## src/rtl/gate_exhaustive_tester.sv

```systemverilog
// Exhaustive sequencer for a small combinational gate under test: steps every input
// vector, waits a settle time, compares the gate output to a truth table, reports results.
module gate_exhaustive_tester #(
  parameter int unsigned        N_IN        = 3,
  parameter logic [2**N_IN-1:0] TRUTH_TABLE = 8'h57,
  parameter int unsigned        SETTLE      = 1
) (
  input  logic            clk,
  input  logic            rst_n,
  input  logic            start,
  input  logic            stop_on_fail,
  output logic [N_IN-1:0] dut_in,
  input  logic            dut_out,
  output logic            busy,
  output logic            done,
  output logic            pass,
  output logic [N_IN:0]   err_cnt,
  output logic [N_IN-1:0] first_fail_vec,
  output logic            first_fail_valid
);

  typedef enum logic [1:0] {
    ST_IDLE,
    ST_WAIT,
    ST_CHECK,
    ST_DONE
  } state_t;

  localparam logic [7:0]      SETTLE_LD = 8'(SETTLE - 1);
  localparam logic [N_IN-1:0] VEC_LAST  = '1;
  localparam logic [N_IN-1:0] VEC_ONE   = N_IN'(1);
  localparam logic [N_IN:0]   ERR_ONE   = (N_IN + 1)'(1);

  state_t          r_state;
  logic [N_IN-1:0] r_vec;
  logic [7:0]      r_settle;
  logic            r_sof;
  logic            r_busy;
  logic            r_done;
  logic [N_IN:0]   r_err_cnt;
  logic [N_IN-1:0] r_ff_vec;
  logic            r_ff_valid;
  logic            w_mismatch;

  // Case-inequality so an X/Z gate output is flagged rather than silently matching.
  always_comb begin
    w_mismatch = (dut_out !== TRUTH_TABLE[r_vec]);
  end

  always_ff @(posedge clk or negedge rst_n) begin
    if (!rst_n) begin
      r_state    <= ST_IDLE;
      r_vec      <= '0;
      r_settle   <= '0;
      r_sof      <= 1'b0;
      r_busy     <= 1'b0;
      r_done     <= 1'b0;
      r_err_cnt  <= '0;
      r_ff_vec   <= '0;
      r_ff_valid <= 1'b0;
    end else begin
      case (r_state)
        ST_IDLE, ST_DONE: begin
          if (start) begin
            r_vec      <= '0;
            r_settle   <= SETTLE_LD;
            r_err_cnt  <= '0;
            r_ff_vec   <= '0;
            r_ff_valid <= 1'b0;
            r_done     <= 1'b0;
            r_sof      <= stop_on_fail;
            r_busy     <= 1'b1;
            r_state    <= ST_WAIT;
          end
        end
        ST_WAIT: begin
          if (r_settle == '0) begin
            r_state <= ST_CHECK;
          end else begin
            r_settle <= r_settle - 8'd1;
          end
        end
        ST_CHECK: begin
          if (w_mismatch) begin
            r_err_cnt <= r_err_cnt + ERR_ONE;
            if (!r_ff_valid) begin
              r_ff_vec   <= r_vec;
              r_ff_valid <= 1'b1;
            end
          end
          if ((r_vec == VEC_LAST) || (r_sof && w_mismatch)) begin
            r_busy  <= 1'b0;
            r_done  <= 1'b1;
            r_state <= ST_DONE;
          end else begin
            r_vec    <= r_vec + VEC_ONE;
            r_settle <= SETTLE_LD;
            r_state  <= ST_WAIT;
          end
        end
        default: r_state <= ST_IDLE;
      endcase
    end
  end

  assign dut_in           = r_vec;
  assign busy             = r_busy;
  assign done             = r_done;
  assign pass             = r_done && (r_err_cnt == '0);
  assign err_cnt          = r_err_cnt;
  assign first_fail_vec   = r_ff_vec;
  assign first_fail_valid = r_ff_valid;

endmodule

```

## config.mk

```make
export PLATFORM = asap7
export DESIGN_NAME = gate_exhaustive_tester
export DESIGN_NICKNAME = d
export VERILOG_FILES = /design/src/rtl/gate_exhaustive_tester.sv
export SDC_FILE = /design/constraint.sdc
export NUM_CORES = 1
export LEC_CHECK = 0
export BUFFER_PORTS_ARGS = -buffer_cell BUFx3_ASAP7_75t_R
export CORE_UTILIZATION = 29
export CORNER = BC
export CTS_BUF_LIST = BUFx2_ASAP7_75t_R
export DETAILED_ROUTE_END_ITERATION = 8
export HOLD_SLACK_MARGIN = 2.0
export PLACE_DENSITY_LB_ADDON = 0.15
export SLEW_MARGIN = 0
export SYNTH_ARGS = -nofsm -noshare
export SYNTH_HDL_FRONTEND = slang
export SYNTH_SLANG_ARGS = --single-unit
export TNS_END_PERCENT = 30
```

## constraint.sdc

```tcl
# times in ps, capacitances in fF
create_clock -name clk -period 250 [get_ports clk]
set_clock_uncertainty 15 [all_clocks]
set_input_delay 25 -clock clk [delete_from_list [all_inputs] [get_ports clk]]
set_output_delay 25 -clock clk [all_outputs]
set_load 2 [all_outputs]
```

==> metrics, run 1 <==
run status finished, final reports clean; via count of the first global-routing pass 1292; Die Footprint 103.4 um^2; number of diodes added for antenna fixing 0; sequential element share of the synthesized area 46.99%; setup total negative slack 0 ps; Unique masters post-synth 30; Final GP Congestion 0.5322; wl on M2 148 um; M4 routed WL 17 um; r2r endpoint r_state[1]; placement-stage worst setup slack 17.78 ps; count of standard-cell rows 29; clk sinks 24; post-layout total power 0.6871 mW; Yosys reg bits 24; HPWL Detailed 267.3 um; setup repair after global routing missed its margin false; GR Util All Layers 4.492%; max capacitance violation total 0; clock tree from TritonCTS built; static leakage power 11.18 nW; core outline area 63.42 um^2; Final Max Tran Viols 0; via density per instance 5.624; asr flop ratio synth 100.0%; WP data arrival 247 ps; total grt overflow 0; via total after detailed routing 1333; Final period util 95.46%; wire length of the first global-routing pass 585 um; Routed WL per cell 1.435 um; initial detailed-routing violation count 46; Crit Reg-Reg Startpoint r_state[0]; CP startpoint r_state[0]; worst ir drop on vdd 4148 uV; total CTS buffers 3; Clock Root Buffer BUFx2; Hold-fix buffers, CTS 5; slew at the pin closest to its max-slew limit 90.30 ps; areal power density over the cells 29120 mW/mm^2; post_cts resized 0; cells after synthesis 134; Fin. Hold Viols 0; clock slew seen by the registers of the worst setup and hold paths 29 ps; highest-count cells in the layout ignoring fill and taps DFFASRHQNx1 (24), TIEHIx1 (24), INVx1 (22); Top FF cell, synth DFFASRHQNx1; fin crit period 238.6 ps; count of boundary I/O pins 19; Worst Setup Path Type flop to flop; wire length on M3 161 um; post-CTS setup buffer count 0; post-route ant nets 0; launching element type of the critical path flop; Die X-Extent 10.17 um; minimum hold slack 6.619 ps; Worst Setup Slack, final 11.36 ps; Worst Hold Depth 4; area delta synth->final 21.84%; post-route DRC violation count 0; die span in y 10.17 um; Syn Std Cell Area 19.36 um^2; worst hold path type input port to flop; count of warnings emitted by yosys 1; CTS Buffer Depth 2; first-pass detailed-route iteration total 3; maximum operating frequency 4.190 GHz; critical path data required time 258 ps; pin count of the biggest net entering global routing 25; starting density of the core 30.53%; launch instance of the worst min-delay path stop_on_fail; Hold Crit Endpoint r_sof; Slew Limit Headroom 71.78%; Critical Path Sink Type flop; quantity of I/O buffers inserted on ports 18; fin nets 186; critical path fanouts, max 15; CTS H-tree lvls 1; total length of routed wires 340 um; reg2reg setup slack 11 ps; Finish-stage setup viols 0; worst-case reg-to-reg path depth 5; share of final-layout standard cells stronger than drive strength 1 29.05%; per-instance average area after synthesis 0.1445 um^2; clock insertion delay at the later pin of the skew report 36 ps
==> logic make-up after synthesis <==
family	count (synthesis)	share of synthesized area [%]
buffers and inverters	28	9.036
AOI/OAI and AO/OA	41	22.29
and+or+nand+nor	36	18.15
other	1	0.2259
DFF	24	46.99
xor gates and xnor gates	4	3.313
==> synthesized netlist by cell type (3+ instances only) <==
library cell   n  area, um^2
AO21x1        16       1.400
AND4x2         3      0.3499
OAI21x1        9       1.050
INVx1         22      0.9623
AND3x1         8      0.6998
AND2x2         6      0.5249
NOR2x1         3      0.2624
NAND2x1        4      0.3499
AOI21x1        4      0.4666
OR3x1          4      0.3499
DFFASRHQNx1   24       9.098
AO32x1         5      0.5832
OA21x2         3      0.3062
XNOR2x2        3      0.4811
AO32x2         3      0.3937
==> registers in the layout, indices dropped and copies added (netlist names) <==
register          count
busy                  1
first_fail_valid      1
dut_in                3
r_sof                 1
done                  1
r_settle              8
first_fail_vec        3
err_cnt               4
r_state               2
==> layout make-up <==
cell class | count | area (um^2)
clock buffers | 3 | 0.2187
fillers | 334 | 39.83
inverters | 23 | 1.050
multi-input cells | 81 | 8.471
flip-flops and latches | 24 | 9.098
well taps | 58 | 1.691
tie cells | 24 | 1.050
repair buffers | 24 | 2.012
==> metrics by stage <==
| step | util [%] | cell area [um^2] | cells |
|---|---|---|---|
| after CTS | 37.08 | 23.52 | 236 |
| final | 37.20 | 23.59 | 237 |
| after floorplan | - | 20.37 | 157 |
| after global placement | 36.16 | 22.93 | 228 |
| after detailed placement | 36.16 | 22.93 | 228 |
| after global routing | 37.20 | 23.59 | 237 |
==> layer usage <==
layer / GRT usage (%) / share of wire [%]
M6: 0 / 0
M7: 0 / 0
M3: 8.204 / 47
M2: 10.91 / 44
M4: 1.048 / 5.0
M5: 1.889 / 3.8
==> power breakdown <==
part	total (mW)	internal, mW	switching, mW
Combinational	0.400	0.185	0.215
Clock	0.0588	0.0165	0.0423
Sequential	0.228	0.176	0.0526
Total	0.687	0.378	0.310
==> worst max-delay path, stage by stage (launching register included) <==
cell and delay [ps]:
DFFASRHQNx1 64, INVx4 11, OR5x1 34, OA211x2 52, AO32x1 36, AOI21x1 9
==> worst max-delay path by stage <==
stage / cells after the start / to / slack (ps)
finish: 5 / r_state[1] / 11
global route: 5 / r_state[1] / 9
CTS: 5 / r_state[1] / 13
detailed placement: 5 / r_state[1] / 18
global placement: 5 / r_state[1] / 20
floorplan: 7 / r_settle[7] / 34
(Power assumes the default switching activity.)
==> run 2: changes to the inputs <==
Settings changed: BUFFER_PORTS_ARGS -buffer_cell BUFx3_ASAP7_75t_R to -buffer_cell BUFx2_ASAP7_75t_R.
==> metrics, run 2 (synthesis results as in run 1) <==
clock tree from TritonCTS built; Post-Layout Inst Area 23.39 um^2 (-0.87%); register with the most flip-flops r_settle; critical path data required time 258 ps (about the same); worst ir drop on vdd 4142 uV (-0.15%); GR Util All Layers 4.421% (-0.071 points); wl on M2 154 um (+4.1%); most frequent standard cell in the layout excluding fill and tap cells BUFx2; Final Max Tran Viols 0 (unchanged); WP data arrival 251 ps (+4 ps); CTS Buffer Depth 2 (unchanged); via total after detailed routing 1360 (+2.0%); first-pass detailed-route iteration total 3 (unchanged); number of flip-flops in the largest register 8 (unchanged); Final period util 97.00% (+1.5 points); areal power density over the cells 29200 mW/mm^2 (+0.27%); initial detailed-routing violation count 56 (+22%); run status finished, final reports clean; static leakage power 10.67 nW (-4.5%); Routed WL per cell 1.487 um (+3.7%); quantity of I/O buffers inserted on ports 18 (unchanged); Die X-Extent 10.17 um (unchanged); share of final-layout standard cells stronger than drive strength 1 29.44% (+0.39 points); via density per instance 5.714 (+1.6%); Die Footprint 103.4 um^2 (unchanged); fin crit period 242.5 ps (+3.848 ps); launching element type of the critical path flop; Critical Path Sink Type flop; fin nets 186 (unchanged); post-route ant nets 0 (unchanged); highest-count cells in the layout ignoring fill and taps BUFx2 (27), DFFASRHQNx1 (24), TIEHIx1 (24); count of standard-cell rows 29 (unchanged); setup repair after global routing missed its margin false; post_cts resized 0 (unchanged); highest-delay cell along the critical path DFFASRHQNx1; Final GP Congestion 0.5381 (+1.1%); worst hold path type input port to flop; clk sinks 24 (unchanged); via count of the first global-routing pass 1286 (-0.46%); core outline area 63.42 um^2 (unchanged); dominant delay contributor by cell family on the critical path compound AO/OA/AOI/OAI gates; count of boundary I/O pins 19 (unchanged); total length of routed wires 354 um (+4.1%); longest individual stage delay on the worst path 65 ps (about the same); Clock Root Buffer BUFx2; pin count of the biggest net entering global routing 25 (unchanged); worst path bufs/invs 1 (unchanged); Worst Setup Path Type flop to flop; CTS H-tree lvls 1 (unchanged); area delta synth->final 20.78%; setup total negative slack 0 ps (unchanged); number of diodes added for antenna fixing 0 (unchanged); clock slew seen by the registers of the worst setup and hold paths 31 ps (+3 ps); wire length of the first global-routing pass 573 um (-2.1%); starting density of the core 30.53% (unchanged); total CTS buffers 3 (unchanged); wire length on M3 167 um (+3.7%); max capacitance violation total 0 (unchanged); series of cell instances along the critical path INVx4, OR5x1, OA211x2, AO32x1, AOI21x1; Finish-stage setup viols 0 (unchanged); Fin. Hold Viols 0 (unchanged); slew at the pin closest to its max-slew limit 89.72 ps (-0.5792 ps); post-route DRC violation count 0 (unchanged); HPWL Detailed 267.7 um (+0.15%); Slew Limit Headroom 71.96% (+0.18 points); Placement Cell Area 22.67 um^2 (-1.1%); M4 routed WL 19 um (+12%); die span in y 10.17 um (unchanged); clock insertion delay at the later pin of the skew report 37 ps (about the same); critical path fanouts, max 15 (unchanged); maximum operating frequency 4.124 GHz (-1.6%); total grt overflow 0 (unchanged)
-- run 2: cell count changes in the layout (fill, tap and decap cells not counted) --
cell,change
BUFx2,+18
BUFx3,-18
INVx2,+1
-- run 2: where the power goes --
part / leakage, nW / internal, mW / switching, mW / total, mW
logic: 7.96 / 0.176 / 0.215 / 0.392
registers: 2.55 / 0.176 / 0.0522 / 0.228
clock network: 0.163 / 0.0179 / 0.0453 / 0.0632
-- run 2: metrics by stage --
step | cells | util, % | hold WS, ps | setup slack (ps) | total power [mW]
2_1_floorplan | 157 | - | -6.904 | 33.96 | 0.5955
3_3_place_gp | 228 | 35.75 | 23.12 | 19.83 | 0.6186
3_5_place_dp | 228 | 35.75 | 23.36 | 15.39 | 0.6233
4_1_cts | 237 | 36.76 | 2.602 | 10.35 | 0.6877
5_1_grt | 238 | 36.87 | 5.063 | 5.413 | 0.7129
6_report | 238 | 36.87 | 6.005 | 7.511 | 0.6829
-- run 2: worst paths after layout --
path / cells past startpoint / from / slack (ps) / to
setup / recovery: 5 / r_state[0] / 8 / r_state[1]
hold / removal: 4 / stop_on_fail / 6 / r_sof
setup reg to reg: 5 / r_state[0] / 8 / r_state[1]
hold reg to reg: 1 / done / 24 / done
max in group asynchronous: 4 / rst_n / 187 / err_cnt[2]
min in group asynchronous: 4 / rst_n / 14 / r_settle[4]
-- run 2: routing by layer --
layer	part of all wire (%)	track usage, %	vias to the layer above
M7	0	0	-
M2	44	10.44	771
M4	5.4	1.048	13
M1	-	-	529
M3	47	8.297	47
M5	3.4	1.889	0
M6	0	0	0
-- run 2: layout make-up --
class | count | area [um^2]
Timing Repair Buffer | 24 | 1.750
Tap cell | 58 | 1.691
Multi-Input combinational cell | 81 | 8.471
Clock inverter | 1 | 0.05832
Clock buffer | 3 | 0.2187
Fill cell | 317 | 40.04
Tie cell | 24 | 1.050
Sequential cell | 24 | 9.098
Inverter | 23 | 1.050
-- run 2: worst register-to-register path: cells and delay by family (launching register included) --
kind	cells	stage delay (ps)
AOI/OAI and AO/OA	3	102
buffers and inverters	1	12
DFF	1	65
and+or+nand+nor	1	35
-- run 2: repair_timing --
| action | CTS | global route |
|---|---|---|
| hold endpoints to repair | 28 | 1 |
| setup endpoints to repair | 0 | 0 |
| setup buffers | 0 | 0 |
| hold buffers | 5 | 1 |
==> run 3: changes to the inputs <==
Settings changed: ABC_AREA from default to 1.
==> metrics, run 3 <==
run status finished, final reports clean; critical path data required time 261 ps (+3 ps); WP data arrival 234 ps (-17 ps); areal power density over the cells 6297 mW/mm^2 (-78%); Unique masters post-synth 23 (-23%); highest routed layer M5; reg2reg setup slack 27 ps (+19 ps); Slew Limit Headroom 75.04% (+3.1 points); Synth area leaders DFFASRHQNx1 (42%), OAI21x1 (9.7%), NAND2x1 (9.3%); clock tree from TritonCTS built; clock slew seen by the registers of the worst setup and hold paths 31 ps (about the same); sequential element share of the synthesized area 42.22% (-4.8 points); count of standard-cell rows 31 (+6.9%); wire length of the first global-routing pass 611 um (+6.6%); Die Footprint 112.8 um^2 (+9.0%); pin count of the biggest net entering global routing 25 (unchanged); cell total after placement 255 (+12%); register with the most flip-flops r_settle; Top FF cell, synth DFFASRHQNx1; worst-case reg-to-reg path depth 7 (+2); max capacitance violation total 0 (unchanged); post-CTS setup buffer count 0 (unchanged); total grt overflow 0 (unchanged); Clock Root Buffer BUFx2; setup total negative slack 0 ps (unchanged); Worst Hold Depth 5 (+1); number of diodes added for antenna fixing 0 (unchanged); wl on M2 165 um (+7.1%); total CTS buffers 3 (unchanged); Post-Layout Cell Count 265 (+11%); fin nets 209 (+12%); CTS Buffer Depth 2 (unchanged); Syn Std Cell Area 21.55 um^2 (+11%); via total after detailed routing 1372 (+0.88%); most frequent standard cell in the layout excluding fill and tap cells BUFx2; starting density of the core 29.99% (-0.54 points); number of flip-flops in the largest register 8 (unchanged); r2r endpoint r_settle[1]; slew at the pin closest to its max-slew limit 79.89 ps (-9.838 ps); count of boundary I/O pins 19 (unchanged); fin crit period 223.3 ps (-19.22 ps); Hold Crit Endpoint r_state[0]; Final period util 89.31% (-7.7 points); CTS H-tree lvls 1 (unchanged); launch instance of the worst min-delay path start; initial detailed-routing violation count 21 (-63%); post-route ant nets 0 (unchanged); area delta synth->final 21.38%; quantity of I/O buffers inserted on ports 18 (unchanged); HPWL Detailed 278.1 um (+3.9%); minimum hold slack 8.803 ps (+2.797 ps); top cell type's share of synthesized area 42.22% (-4.8 points); post-layout total power 0.1647 mW (-76%); count of warnings emitted by yosys 1 (unchanged); Final Max Tran Viols 0 (unchanged); setup repair after global routing missed its margin false; total length of routed wires 354 um (unchanged); Commonest cells post-synth DFFASRHQNx1 (24), INVx1 (23), NAND2x1 (23); first-pass detailed-route iteration total 3 (unchanged); highest-count cells in the layout ignoring fill and taps BUFx2 (27), DFFASRHQNx1 (24), TIEHIx1 (24); maximum operating frequency 4.479 GHz (+8.6%); clk sinks 24 (unchanged); Die X-Extent 10.62 um (+4.4%); Routed WL per cell 1.336 um (-10%); worst ir drop on vdd 1656 uV (-60%); Hold-fix buffers, CTS 5 (unchanged); M4 routed WL 15 um (-21%); post_cts resized 0 (unchanged); worst hold path type input port to flop; largest area contributor in the netlist DFFASRHQNx1; cells after synthesis 154 (+15%); per-instance average area after synthesis 0.1399 um^2 (-3.2%); critical path fanouts, max 6 (-9); static leakage power 13.66 nW (+28%); share of final-layout standard cells stronger than drive strength 1 25.62% (-3.8 points); GR Util All Layers 4.214% (-0.21 points); Critical Path Sink Type flop; launching element type of the critical path flop; post-route DRC violation count 0 (unchanged); most frequent cell after synthesis DFFASRHQNx1; die span in y 10.62 um (+4.4%); Yosys reg bits 24 (unchanged); via density per instance 5.177 (-9.4%); clock insertion delay at the later pin of the skew report 36 ps (about the same); core outline area 71.86 um^2 (+13%); Fin. Hold Viols 0 (unchanged); Crit Reg-Reg Startpoint r_settle[1]; Finish-stage setup viols 0 (unchanged); Final GP Congestion 0.4949 (-8.0%); via count of the first global-routing pass 1346 (+4.7%); wire length on M3 160 um (-4.2%); Worst Setup Path Type flop to flop; asr flop ratio synth 100.0% (unchanged)
## run 3: changes by cell type after synthesis, moves of 4 or more
cell | previous run | this run
NOR2x2 | 0 | 4
AO21x1 | 16 | 8
AO32x1 | 5 | 0
NAND3x1 | 0 | 4
OR3x1 | 4 | 0
OAI21x1 | 9 | 18
NAND2x1 | 4 | 23
AND3x1 | 8 | 4
NOR2x1 | 3 | 10
## run 3: per-layer routing
layer | vias to the layer above | track usage [%]
M1 | 554 | -
M2 | 769 | 10.22
M3 | 36 | 7.561
M4 | 13 | 1.234
M5 | 0 | 1.661
M6 | 0 | 0
M7 | - | 0
## run 3: where the power goes
group	switching (mW)	total [mW]	leakage, nW	internal [mW]
sequential	0	0.0893	2.58	0.0893
clock	0.0464	0.0643	0.163	0.0179
combinational	0.00796	0.0111	10.9	0.00316
## run 3: cells by family after synthesis
family | count (synthesis) | synth area share (%)
AND/OR/NAND/NOR | 57 | 26.66
buffers and inverters | 29 | 6.969
other | 1 | 0.2030
AO/OA/AOI/OAI | 35 | 17.93
flip-flops | 24 | 42.22
XOR/XNOR | 8 | 6.022
## run 3: layout make-up
class | instances | area [um^2]
Multi-Input combinational cell | 100 | 10.91
Tie cell | 24 | 1.050
Timing Repair Buffer | 25 | 1.837
Fill cell | 398 | 45.71
Sequential cell | 24 | 9.098
Clock buffer | 3 | 0.2187
Tap cell | 62 | 1.808
Clock inverter | 1 | 0.05832
Inverter | 26 | 1.181
## run 3: worst max path at each step
| stage | start | end | depth (start not counted) |
|---|---|---|---|
| floorplan | r_settle[1] | r_settle[5] | 7 |
| global placement | r_settle[1] | r_settle[2] | 7 |
| detailed placement | r_settle[1] | r_settle[2] | 7 |
| finish | r_settle[1] | r_settle[1] | 7 |
| global route | r_settle[1] | r_settle[2] | 7 |
| CTS | r_settle[1] | r_settle[2] | 7 |
## run 3: metrics by stage
step           setup WS, ps  instance area [um^2]  util (%)
5_1_grt               17.19                 26.16     36.40
2_1_floorplan         42.14                 22.56         -
3_5_place_dp          29.33                 25.44     35.40
3_3_place_gp          30.47                 25.44     35.40
6_report              26.73                 26.16     36.40
4_1_cts               26.32                 26.08     36.30
## run 3: critical path, cell delays in order, from the launching register on
cell and delay, ps:
DFFASRHQNx1 58, NAND2x1 25, NOR3x1 20, NAND3x1 29
NOR2x2 14, NOR2x1 27, NAND2x1 13, OAI21x1 8
